File: config.mk
export PLATFORM = ihp-sg13g2
export DESIGN_NAME = shift_pipelined_radix
export DESIGN_NICKNAME = d
export VERILOG_FILES = /design/src/rtl/shift_pipelined_radix.sv
export SDC_FILE = /design/constraint.sdc
export NUM_CORES = 1
export LEC_CHECK = 0
export ABC_CLOCK_PERIOD_IN_PS = 2300
export BUFFER_PORTS_ARGS = -buffer_cell sg13g2_buf_2
export CAP_MARGIN = 10
export CORE_ASPECT_RATIO = 1.5
export CORE_MARGIN = 20
export CORE_UTILIZATION = 61
export CTS_CLUSTER_DIAMETER = 60
export CTS_CLUSTER_SIZE = 7
export DETAILED_ROUTE_END_ITERATION = 10
export GPL_ROUTABILITY_DRIVEN = 0
export PLACE_DENSITY = 0.84
export SLEW_MARGIN = 20
export SYNTH_ARGS = -nofsm -noshare
export SYNTH_HDL_FRONTEND = slang
export SYNTH_SLANG_ARGS = --single-unit
export TNS_END_PERCENT = 10
File: constraint.sdc
create_clock -name clk -period 2.3 [get_ports clk]
set_input_delay 0.345 -clock clk [delete_from_list [all_inputs] [get_ports clk]]
set_output_delay 0.345 -clock clk [all_outputs]
set_load 0.1 [all_outputs]
File: src/rtl/shift_pipelined_radix.sv
// shift_pipelined_radix: radix-2^RADIX_BITS pipelined shifter/rotator with valid/ready flow control
module shift_pipelined_radix #(
  parameter int WIDTH = 13,
  parameter int RADIX_BITS = 2,
  parameter int TAG_W = 4,
  localparam int SHAMT_W = ($clog2(WIDTH) > 1) ? $clog2(WIDTH) : 1,
  localparam int STAGES = (SHAMT_W + RADIX_BITS - 1) / RADIX_BITS
)(
  input  logic               clk,
  input  logic               reset,
  input  logic [WIDTH-1:0]   in_data,
  input  logic [SHAMT_W-1:0] in_shamt,
  input  logic [1:0]         in_mode,
  input  logic [TAG_W-1:0]   in_tag,
  input  logic               in_valid,
  output logic               in_ready,
  output logic [WIDTH-1:0]   out_data,
  output logic [TAG_W-1:0]   out_tag,
  output logic               out_valid,
  input  logic               out_ready
);
  logic [STAGES-1:0]     r_valid;
  logic [WIDTH-1:0]      r_data [STAGES];
  logic [SHAMT_W-1:0]    r_shamt [STAGES];
  logic [1:0]            r_mode [STAGES];
  logic [TAG_W-1:0]      r_tag [STAGES];
  logic                  w_v [STAGES+1];
  logic [WIDTH-1:0]      w_d [STAGES+1];
  logic [SHAMT_W-1:0]    w_s [STAGES+1];
  logic [1:0]            w_m [STAGES+1];
  logic [TAG_W-1:0]      w_t [STAGES+1];
  logic [RADIX_BITS-1:0] w_dig [STAGES];
  logic [WIDTH-1:0]      w_nd [STAGES];
  logic [STAGES:0]       w_load;

  // Rotation uses displacement mod WIDTH so chained stages compose to shamt mod WIDTH
  function automatic logic [WIDTH-1:0] f_shift(input logic [WIDTH-1:0] x, input logic [1:0] m, input int d);
    logic [WIDTH-1:0] asr;
    int r;
    asr = $signed(x) >>> d;
    r = d % WIDTH;
    return m == 2'b00 ? x >> d : m == 2'b01 ? x << d : m == 2'b10 ? (x >> r) | (x << (WIDTH - r)) : asr;
  endfunction

  always_comb begin
    w_v[0] = in_valid;
    w_d[0] = in_data;
    w_s[0] = in_shamt;
    w_m[0] = in_mode;
    w_t[0] = in_tag;
    for (int s = 0; s < STAGES; s++) begin
      w_v[s+1] = r_valid[s];
      w_d[s+1] = r_data[s];
      w_s[s+1] = r_shamt[s];
      w_m[s+1] = r_mode[s];
      w_t[s+1] = r_tag[s];
    end
  end

  always_comb begin
    for (int s = 0; s < STAGES; s++) begin
      w_dig[s] = RADIX_BITS'((STAGES*RADIX_BITS)'(w_s[s]) >> (s * RADIX_BITS));
      w_nd[s] = w_d[s];
      for (int k = 0; k < 2**RADIX_BITS; k++)
        if (w_dig[s] == RADIX_BITS'(k)) w_nd[s] = f_shift(w_d[s], w_m[s], k << (s * RADIX_BITS));
    end
  end

  // A stage loads when empty or when its occupant moves on this cycle
  always_comb begin
    w_load[STAGES] = out_ready;
    for (int s = STAGES - 1; s >= 0; s--) w_load[s] = !r_valid[s] || w_load[s+1];
  end

  always_ff @(posedge clk) begin
    for (int s = 0; s < STAGES; s++)
      if (reset) begin
        r_valid[s] <= 1'b0;
        r_data[s]  <= '0;
        r_shamt[s] <= '0;
        r_mode[s]  <= '0;
        r_tag[s]   <= '0;
      end else if (w_load[s]) begin
        r_valid[s] <= w_v[s];
        if (w_v[s]) begin
          r_data[s]  <= w_nd[s];
          r_shamt[s] <= w_s[s];
          r_mode[s]  <= w_m[s];
          r_tag[s]   <= w_t[s];
        end
      end
  end

  assign in_ready  = w_load[0];
  assign out_valid = r_valid[STAGES-1];
  assign out_data  = r_data[STAGES-1];
  assign out_tag   = r_tag[STAGES-1];
endmodule

==> results of run 1 <==
## flip-flops by register name (all words and copies together), names as in the netlist
register and flops:
r_valid 2, r_shamt 2, r_data 26, r_tag 8
r_mode 2
## layout by cell type, fill, tap and decap left out, drive strengths merged
cell	count
nor2b	7
buf	88
a221oi	15
inv	30
nor3	1
a22oi	24
or4	1
or3	4
mux2	19
a21o	6
and2	7
nand2	58
dfrbpq	40
o21ai	45
nand2b	8
nand3	35
mux4	1
nor2	17
and3	2
or2	3
a21oi	50
nand3b	3
tiehi	40
## routing by layer
layer,vias up,GRT usage,routed length (um),part of all wire
Metal5,-,0,64,0.0054
Metal4,9,0.01076,1532,0.13
Metal3,232,0.1106,4500,0.38
Metal2,1406,0.2425,5701,0.48
Metal1,1630,-,-,-
## how the worst max path moves through the flow
| stage | from | to | slack, ns | cells after the start |
|---|---|---|---|---|
| after floorplan | r_valid[1]$_SDFFE_PP0P_ | r_mode[0][0]$_SDFFCE_PN0P_ | 0.93 | 7 |
| after global placement | in_mode[1] | r_data[0][2]$_SDFFCE_PN0P_ | 0.80 | 8 |
| after detailed placement | in_mode[1] | r_data[0][2]$_SDFFCE_PN0P_ | 0.76 | 8 |
| after CTS | r_mode[0][1]$_SDFFCE_PN0P_ | r_data[1][9]$_SDFFCE_PN0P_ | 0.87 | 8 |
| after global routing | r_mode[0][1]$_SDFFCE_PN0P_ | r_data[1][9]$_SDFFCE_PN0P_ | 0.76 | 8 |
| final | r_mode[0][1]$_SDFFCE_PN0P_ | r_data[1][9]$_SDFFCE_PN0P_ | 0.85 | 8 |
## metrics by stage
stage	setup slack, ns	util
floorplan	0.9285	-
global placement	0.8049	0.6844
detailed placement	0.7582	0.6844
CTS	0.8722	0.6990
global route	0.7599	0.6990
finish	0.8501	0.6990
## worst min-delay path: cells and delay by family
family / cells / cell delay (ns)
buffers and inverters: 2 / 0.09
AO/OA/AOI/OAI: 1 / 0.06
## area by class of cell
class                           count  area (um^2)  share of cell area
Timing Repair Buffer               79        658.6              0.1049
Multi-Input combinational cell    306         3074              0.4896
Sequential cell                    40         1960              0.3121
Inverter                           30        165.1             0.02630
Tie cell                           40        290.3             0.04624
Clock buffer                        9        130.6             0.02081
## power breakdown
| group | total [mW] | switching [mW] | internal (mW) |
|---|---|---|---|
| registers | 1.02 | 0.0289 | 0.988 |
| clock network | 0.289 | 0.146 | 0.143 |
| logic | 0.301 | 0.195 | 0.106 |
## cells by family (layout without fill, tap and decap cells)
| kind of cell | after synthesis | in the layout | synth area share |
|---|---|---|---|
| mux | 20 | 20 | 0.06634 |
| flops | 40 | 40 | 0.3396 |
| buf+inv | 71 | 118 | 0.1267 |
| compound gates | 140 | 140 | 0.2463 |
| other cells | 1 | 40 | 0.001258 |
| simple gates | 146 | 146 | 0.2198 |
==> metrics.md, run 1 <==
| Metric | Value |
|---|---|
| Area growth syn-to-layout | `8.771%` |
| PortBufs | `45` |
| TritonCTS buffer count | `9` |
| Mapped Cells | `418` |
| Cell Chain, Critical Path | `buf_1 > buf_1 > buf_1 > inv_1 > a21oi_1 > o21ai_1 > a221oi_1 > nor2_1` |
| Grt ovf | `0` |
| Final wirelength | `11.80 mm` |
| Die Y-Extent | `159.1 um` |
| Placeable core region | `8981 um^2` |
| Hold Vio Cnt, Final | `0` |
| Fin Hold WS | `0.2938 ns` |
| PostCTS Resize Cnt | `0` |
| Nets | `533` |
| Min Tclk post-route | `1.450 ns` |
| Initial antenna violation count | `0` |
| WHS Path Cells | `3` |
| First-pass detailed-route iteration total | `5` |
| Reg2reg start | `r_mode[0][1]$_SDFFCE_PN0P_` |
| Antenna cell count | `0` |
| Non-Filler Instances | `504` |
| Reg2reg end | `r_data[1][9]$_SDFFCE_PN0P_` |
| Crit path launch type | `register` |
| Post-synth top area share | `0.3396` |
| Initial Utilization | `0.6426` |
| Kind of critical path | `register to register` |
| RSZ-0062 raised after global routing | `false` |
| Max incr delay on CP | `0.23 ns` |
| I/O pin cnt | `46` |
| Register area share after synthesis | `0.3396` |
| Share of layout cells above drive strength 1 | `0.1369` |
| Main synth FF type | `dfrbpq_1` |
| Cell count after placement | `495` |
| Tap Cells | `0` |
| Post-CTS setup buffers | `0` |
| Largest net degree at the start of global routing | `9` |
| Full die area | `19000 um^2` |
| Final slew viol count | `0` |
| Endpoints failing setup | `0` |
| TritonCTS clock tree | `built` |
| Hold endpoint | `r_tag[0][2]$_SDFFCE_PN0P_` |
| Worst-Skew Late Latency | `0.23 ns` |
| 1st-iter DRT viols | `358` |
| R2R depth | `8` |
| Synth warn | `1` |
| Final Cycle Share | `0.6304` |
| Count leader, synth | `nand2_1` |
| Critical Path Most Common Cell | `buf_1` |
| Hold buffer count at CTS | `0` |
| Design Power | `1.608 mW` |
| Max Clock Skew | `0.009111 ns` |
| Setup Total Neg Slack | `0 ns` |
| Synthesis-stage register bit count | `40` |
| F_max | `689.7 MHz` |
| Pwr dens | `256.1 nW/um^2` |
| Avg Inst Size Synth | `13.81 um^2` |
| Crit path DAT | `1.56 ns` |
| Number of fill cells | `474` |
| Std cell rows | `30` |
| Overall Global Routing Usage | `0.08688` |
| First-pass GRT wire length | `18.71 mm` |
| Root Driver | `buf_4` |
| Commonest cells post-synth | `54 x nand2_1, 49 x a21oi_1, 45 x o21ai_1` |
| Worst hold path type | `input pin to register` |
| WP buf/inv | `4` |
| CP required | `2.41 ns` |
| Outcome | `finished, final reports clean` |
| Largest vdd supply drop | `0.002706 V` |
| Critical path's slowest cell | `buf_1` |
| Leakage | `193.3 nW` |
| Routed vias/inst | `6.502` |
| DR DRC count | `0` |
| H-tree levels | `3` |
| CP delay by family, top | `buffers and inverters` |
| Netlist cell types | `33` |
| Clk pin slew, worst setup/hold paths | `0.04 ns` |
| Area leader, netlist | `dfrbpq_1` |
| Critical path peak fanout | `8` |
| # Max-Cap Violations | `0` |
| Slew headroom | `0.8578` |
| Vias in the first global route | `2999` |
| Post-Synthesis Cell Area | `5772 um^2` |
| Cell area after layout | `6278 um^2` |
| Post-route ant nets | `0` |
| Worst Tran Pin Value | `0.3566 ns` |
| Die width | `119.4 um` |
| Clk sink count | `40` |
| Wire length per cell | `23.41 um` |
| Reg2reg setup slack | `0.85 ns` |
| Critical Path End Type | `register` |
| Post-DP HPWL | `9.384 mm` |
| Clock buffer depth | `2` |
| Hold Crit Start | `in_tag[2]` |
| Cell Area, Placed | `6147 um^2` |
| Max-fanout violation count | `0` |
| Synth top area cells | `dfrbpq_1 34%, a21oi_1 7.7%, o21ai_1 7.1%` |
| Via count | `3277` |
No activity file was read; power rests on OpenSTA's default activity.
==> run 2, diff against run 1 <==
--- a/config.mk
+++ b/config.mk
@@ -5,17 +5,17 @@
 export SDC_FILE = /design/constraint.sdc
 export NUM_CORES = 1
 export LEC_CHECK = 0
-export ABC_CLOCK_PERIOD_IN_PS = 2300
+export ABC_CLOCK_PERIOD_IN_PS = 1300
 export BUFFER_PORTS_ARGS = -buffer_cell sg13g2_buf_2
 export CAP_MARGIN = 10
 export CORE_ASPECT_RATIO = 1.5
 export CORE_MARGIN = 20
-export CORE_UTILIZATION = 61
+export CORE_UTILIZATION = 54
 export CTS_CLUSTER_DIAMETER = 60
 export CTS_CLUSTER_SIZE = 7
 export DETAILED_ROUTE_END_ITERATION = 10
 export GPL_ROUTABILITY_DRIVEN = 0
-export PLACE_DENSITY = 0.84
+export PLACE_DENSITY = 0.79
 export SLEW_MARGIN = 20
 export SYNTH_ARGS = -nofsm -noshare
 export SYNTH_HDL_FRONTEND = slang
==> constraint.sdc (replaced) <==
create_clock -name clk -period 1.3 [get_ports clk]
set_input_delay 0.195 -clock clk [delete_from_list [all_inputs] [get_ports clk]]
set_output_delay 0.195 -clock clk [all_outputs]
set_load 0.1 [all_outputs]
==> run 2 against run 1 <==
Highest routed layer unchanged. Clock skew is essentially flat. Worst setup slack got worse by 0.73 ns. Die area up 9.1%. Non-clock buffer count grew 13. Global-route usage shrank 0.50 points. Clock power is 110% higher. Wire length rose by 4.2%. Cell area grew 2.7%. Fmax increased by 23%. Critical path type unchanged. Via count grew 1.9%. Largest cell class unchanged. Total power up 84%. Sequential share of layout area shrank 0.75 points.
==> metrics.md, run 2 (synthesis gave the netlist of run 1 again) <==
| Metric | Value |
|---|---|
| Area growth syn-to-layout | `11.66%` |
| Placeable core region | `10160 um^2` |
| Tap Cells | `0` |
| Reg2reg start | `r_mode[0][0]$_SDFFCE_PN0P_` |
| Hold buffer count at CTS | `0` |
| DR DRC count | `0` |
| Hold Crit Start | `in_shamt[3]` |
| Worst-Skew Late Latency | `0.23 ns` |
| Clock buffer depth | `2` |
| Initial Utilization | `0.5680` |
| WHS Path Cells | `3` |
| F_max | `846.8 MHz` |
| Initial antenna violation count | `0` |
| RSZ-0062 raised after global routing | `false` |
| Outcome | `finished, final reports clean` |
| Post-DP HPWL | `10.04 mm` |
| First-pass detailed-route iteration total | `4` |
| I/O pin cnt | `46` |
| Min Tclk post-route | `1.181 ns` |
| Largest regs | `r_data (26), r_tag (8)` |
| Pwr dens | `459.8 nW/um^2` |
| Final Cycle Share | `0.9084` |
| Largest vdd supply drop | `0.004454 V` |
| Hold Vio Cnt, Final | `0` |
| Clk pin slew, worst setup/hold paths | `0.05 ns` |
| Worst Slack Setup Final | `0.1191 ns` |
| Final slew viol count | `0` |
| Critical Path End Type | `register` |
| Setup Total Neg Slack | `0 ns` |
| CP required | `1.41 ns` |
| Number of fill cells | `565` |
| Final wirelength | `12.29 mm` |
| PortBufs | `45` |
| Worst hold path type | `input pin to register` |
| H-tree levels | `3` |
| Kind of critical path | `register to register` |
| Biggest register | `r_data` |
| First-pass GRT wire length | `19.56 mm` |
| 1st-iter DRT viols | `205` |
| Crit path DAT | `1.29 ns` |
| DP Worst Slack | `0.1085 ns` |
| Full die area | `20730 um^2` |
| Clk sink count | `40` |
| TritonCTS buffer count | `9` |
| Endpoints failing setup | `0` |
| Via count | `3339` |
| Most common cell after layout, fill and taps aside | `nand2_1` |
| Vias in the first global route | `3087` |
| Nets | `546` |
| Crit path launch type | `register` |
| Die width | `124.4 um` |
| Max reg flops | `26` |
| Worst Tran Pin Value | `0.2993 ns` |
| Routed vias/inst | `6.372` |
| Leakage | `258.3 nW` |
| R2R depth | `7` |
| Antenna cell count | `0` |
| # Max-Cap Violations | `0` |
| Grt ovf | `0` |
| Wire length per cell | `23.45 um` |
| Share of layout cells above drive strength 1 | `0.1431` |
| Slew headroom | `0.8806` |
| TritonCTS clock tree | `built` |
| Overall Global Routing Usage | `0.08188` |
| Die Y-Extent | `166.6 um` |
| Critical path peak fanout | `7` |
| Largest net degree at the start of global routing | `9` |
| Max-fanout violation count | `0` |
| CP startpoint | `r_mode[0][0]$_SDFFCE_PN0P_` |
| Std cell rows | `32` |
| Root Driver | `buf_4` |
| Most frequent cells in the layout | `54 x nand2_1, 49 x a21oi_1, 49 x buf_2` |
| Max Clock Skew | `0.009234 ns` |
| Post-route ant nets | `0` |
## run 2: changes by cell type in the layout (fill, tap and decap cells not counted), sizes merged
cell / delta
buf: +20
## run 2: worst max-delay path: stages (launching register included)
cell      delay, ns
dfrbpq_1       0.22
buf_1          0.17
inv_1          0.15
buf_2          0.14
nand3_1        0.05
o21ai_1        0.06
a221oi_1       0.19
nor2_1         0.08
## run 2: report_power, final
group | internal, mW | total (mW) | switching [mW]
registers | 1.75 | 1.80 | 0.0508
clock network | 0.314 | 0.615 | 0.301
logic | 0.197 | 0.550 | 0.352
## run 2: repair_timing
item / CTS / global route
endpoints found under the setup margin: 0 / 1
gates resized for setup: 0 / 1
setup buffers: 0 / 0
## run 2: layer usage
layer,GRT usage,wire [um]
Metal5,0,28
Metal2,0.2301,6564
Metal4,0.01117,1144
Metal3,0.1037,4553
## run 2: per-stage QoR
stage	instances	cell area (um^2)	total power [mW]	utilization	hold slack, ns
after floorplan	457	6056	2.244	-	0.2697
after global placement	508	6261	2.348	0.6163	0.2862
after detailed placement	508	6261	2.360	0.6163	0.2906
after CTS	524	6443	2.963	0.6341	0.1280
after global routing	524	6445	3.064	0.6343	0.1151
final	524	6445	2.964	0.6343	0.1361
## run 2: cell type report
cell class,count,area (um^2),area share
clock buffers,16,181.4,0.02815
inverters,30,165.1,0.02562
multi-input cells,306,3074,0.4769
flip-flops and latches,40,1963,0.3046
tie cells,40,290.3,0.04505
repair buffers,92,771.1,0.1197
## run 2: final timing paths
| path | endpoint | slack [ns] |
|---|---|---|
| worst max-delay path | r_data[1][9]$_SDFFCE_PN0P_ | 0.12 |
| worst min-delay path | r_shamt[0][3]$_SDFFCE_PN0P_ | 0.14 |
| worst max register to register | r_data[1][9]$_SDFFCE_PN0P_ | 0.12 |
| worst min register to register | r_tag[1][1]$_SDFFCE_PN0P_ | 0.30 |
==> run 3, diff against run 2 <==
--- a/config.mk
+++ b/config.mk
@@ -15,7 +15,7 @@
 export CTS_CLUSTER_SIZE = 7
 export DETAILED_ROUTE_END_ITERATION = 10
 export GPL_ROUTABILITY_DRIVEN = 0
-export PLACE_DENSITY = 0.79
+export PLACE_DENSITY = 0.78
 export SLEW_MARGIN = 20
 export SYNTH_ARGS = -nofsm -noshare
 export SYNTH_HDL_FRONTEND = slang
==> run 3 against run 2 <==
First-iteration DRC count is 51% higher. Critical endpoint is now r_data[1][6]$_SDFFCE_PN0P_. Total power is 0.94% lower. Final cell count is 0.95% lower. Flip-flop and latch count stayed put. Clock skew is 0.00098 ns higher. Critical path depth is 2 lower. Cell area is 0.48% lower. Fmax is 0.70% higher.
==> metrics.md, run 3 (synthesis gave the netlist of run 1 again) <==
| Metric | Value |
|---|---|
| Worst Tran Pin Value | `0.3528 ns` |
| Final slew viol count | `0` |
| Multi-input logic area | `3074 um^2` |
| # Max-Cap Violations | `0` |
| Pwr dens | `457.7 nW/um^2` |
| Worst hold path type | `input pin to register` |
| Placeable core region | `10160 um^2` |
| 1st-iter DRT viols | `309` |
| Crit path launch type | `register` |
| Max reg flops | `26` |
| Slew headroom | `0.8593` |
| I/O pin cnt | `46` |
| Leakage | `256.5 nW` |
| Largest vdd supply drop | `0.01235 V` |
| Largest regs | `r_data (26), r_tag (8)` |
| Setup Total Neg Slack | `0 ns` |
| Post-DP HPWL | `10.12 mm` |
| Vias in the first global route | `3100` |
| Most common cell after layout, fill and taps aside | `nand2_1` |
| Area growth syn-to-layout | `11.13%` |
| Largest net degree at the start of global routing | `9` |
| Clock buffer depth | `2` |
| Kind of critical path | `register to register` |
| Antenna cell count | `0` |
| RSZ-0062 raised after global routing | `false` |
| Crit path DAT | `1.28 ns` |
| Endpoints failing setup | `0` |
| Nets | `541` |
| Register Area | `1961 um^2` |
| Outcome | `finished, final reports clean` |
| Final Cycle Share | `0.9020` |
| Min Tclk post-route | `1.173 ns` |
| Final wirelength | `12.31 mm` |
| Routed vias/inst | `6.445` |
| Final Util | `0.6313` |
| Die Y-Extent | `166.6 um` |
| Clk sink count | `40` |
| Initial Utilization | `0.5680` |
| Full die area | `20730 um^2` |
| CP required | `1.40 ns` |
| Post-route ant nets | `0` |
| Via count | `3345` |
| DP Worst Slack | `0.09768 ns` |
| DR DRC count | `0` |
| First-pass GRT wire length | `19.46 mm` |
| Grt ovf | `0` |
| Critical path peak fanout | `8` |
| Worst-Skew Late Latency | `0.23 ns` |
| Post-CTS setup buffers | `0` |
| Max Clock Skew | `0.01022 ns` |
| Worst Slack Setup Final | `0.1273 ns` |
| Tap Cells | `0` |
| Std cell rows | `32` |
| First-pass detailed-route iteration total | `4` |
| Number of fill cells | `587` |
| Root Driver | `buf_4` |
| F_max | `852.8 MHz` |
| H-tree levels | `3` |
| Initial antenna violation count | `0` |
| Clk pin slew, worst setup/hold paths | `0.04 ns` |
| Most frequent cells in the layout | `54 x nand2_1, 52 x buf_2, 49 x a21oi_1` |
| Die width | `124.4 um` |
| PortBufs | `45` |
| Hold Vio Cnt, Final | `0` |
| Overall Global Routing Usage | `0.08222` |
| Share of layout cells above drive strength 1 | `0.1464` |
| Critical Path End Type | `register` |
| TritonCTS clock tree | `built` |
| Max-fanout violation count | `0` |
| Biggest register | `r_data` |
| TritonCTS buffer count | `9` |
| Wire length per cell | `23.71 um` |
run 3: power breakdown:
group | internal (mW) | switching, mW
Sequential | 1.75 | 0.0537
Combinational | 0.196 | 0.348
Clock | 0.314 | 0.275
Total | 2.26 | 0.677
run 3: layout make-up:
class,count,area share
inverter,30,0.02574
multi-input combinational,306,0.4792
tie,40,0.04526
timing repair buffer,87,0.1157
sequential,40,0.3058
clock buffer,16,0.02829
run 3: worst paths after layout:
| check | from | end | slack [ns] | depth (start not counted) |
|---|---|---|---|---|
| max | r_mode[0][0]$_SDFFCE_PN0P_ | r_data[1][6]$_SDFFCE_PN0P_ | 0.13 | 5 |
| min | in_tag[3] | r_tag[0][3]$_SDFFCE_PN0P_ | 0.15 | 3 |
| max reg2reg | r_mode[0][0]$_SDFFCE_PN0P_ | r_data[1][6]$_SDFFCE_PN0P_ | 0.13 | 5 |
| min reg2reg | r_data[1][6]$_SDFFCE_PN0P_ | r_data[1][6]$_SDFFCE_PN0P_ | 0.30 | 2 |
run 3: metrics by stage:
step	instances	power, mW	hold slack (ns)	area, um^2
finish	519	2.936	0.1477	6414
global route	519	3.053	0.1187	6414
CTS	519	2.948	0.1278	6412
detailed placement	503	2.357	0.2897	6231
global placement	503	2.344	0.2835	6231
floorplan	457	2.244	0.2697	6056
run 3: worst max-delay path, cell delays in order, from the launching register on:
cell and delay, ns:
dfrbpq_1 0.26, nand2b_1 0.29, mux2_1 0.20, mux2_1 0.12
a22oi_1 0.11, o21ai_1 0.08
run 3: metal layers:
layer   wire length (um)  share of wire  vias up  GRT usage
Metal4              1420           0.12        7   0.008711
Metal2              6375           0.52     1457     0.2368
Metal3              4464           0.36      224     0.1016
Metal1                 -              -     1657          -
Metal5                47         0.0038        -          0
run 3: timing repair:
action	in CTS	in global routing
endpoints found under the setup margin	0	2
endpoints found under the hold margin	0	0
hold buffers	0	0
resized for setup	0	1
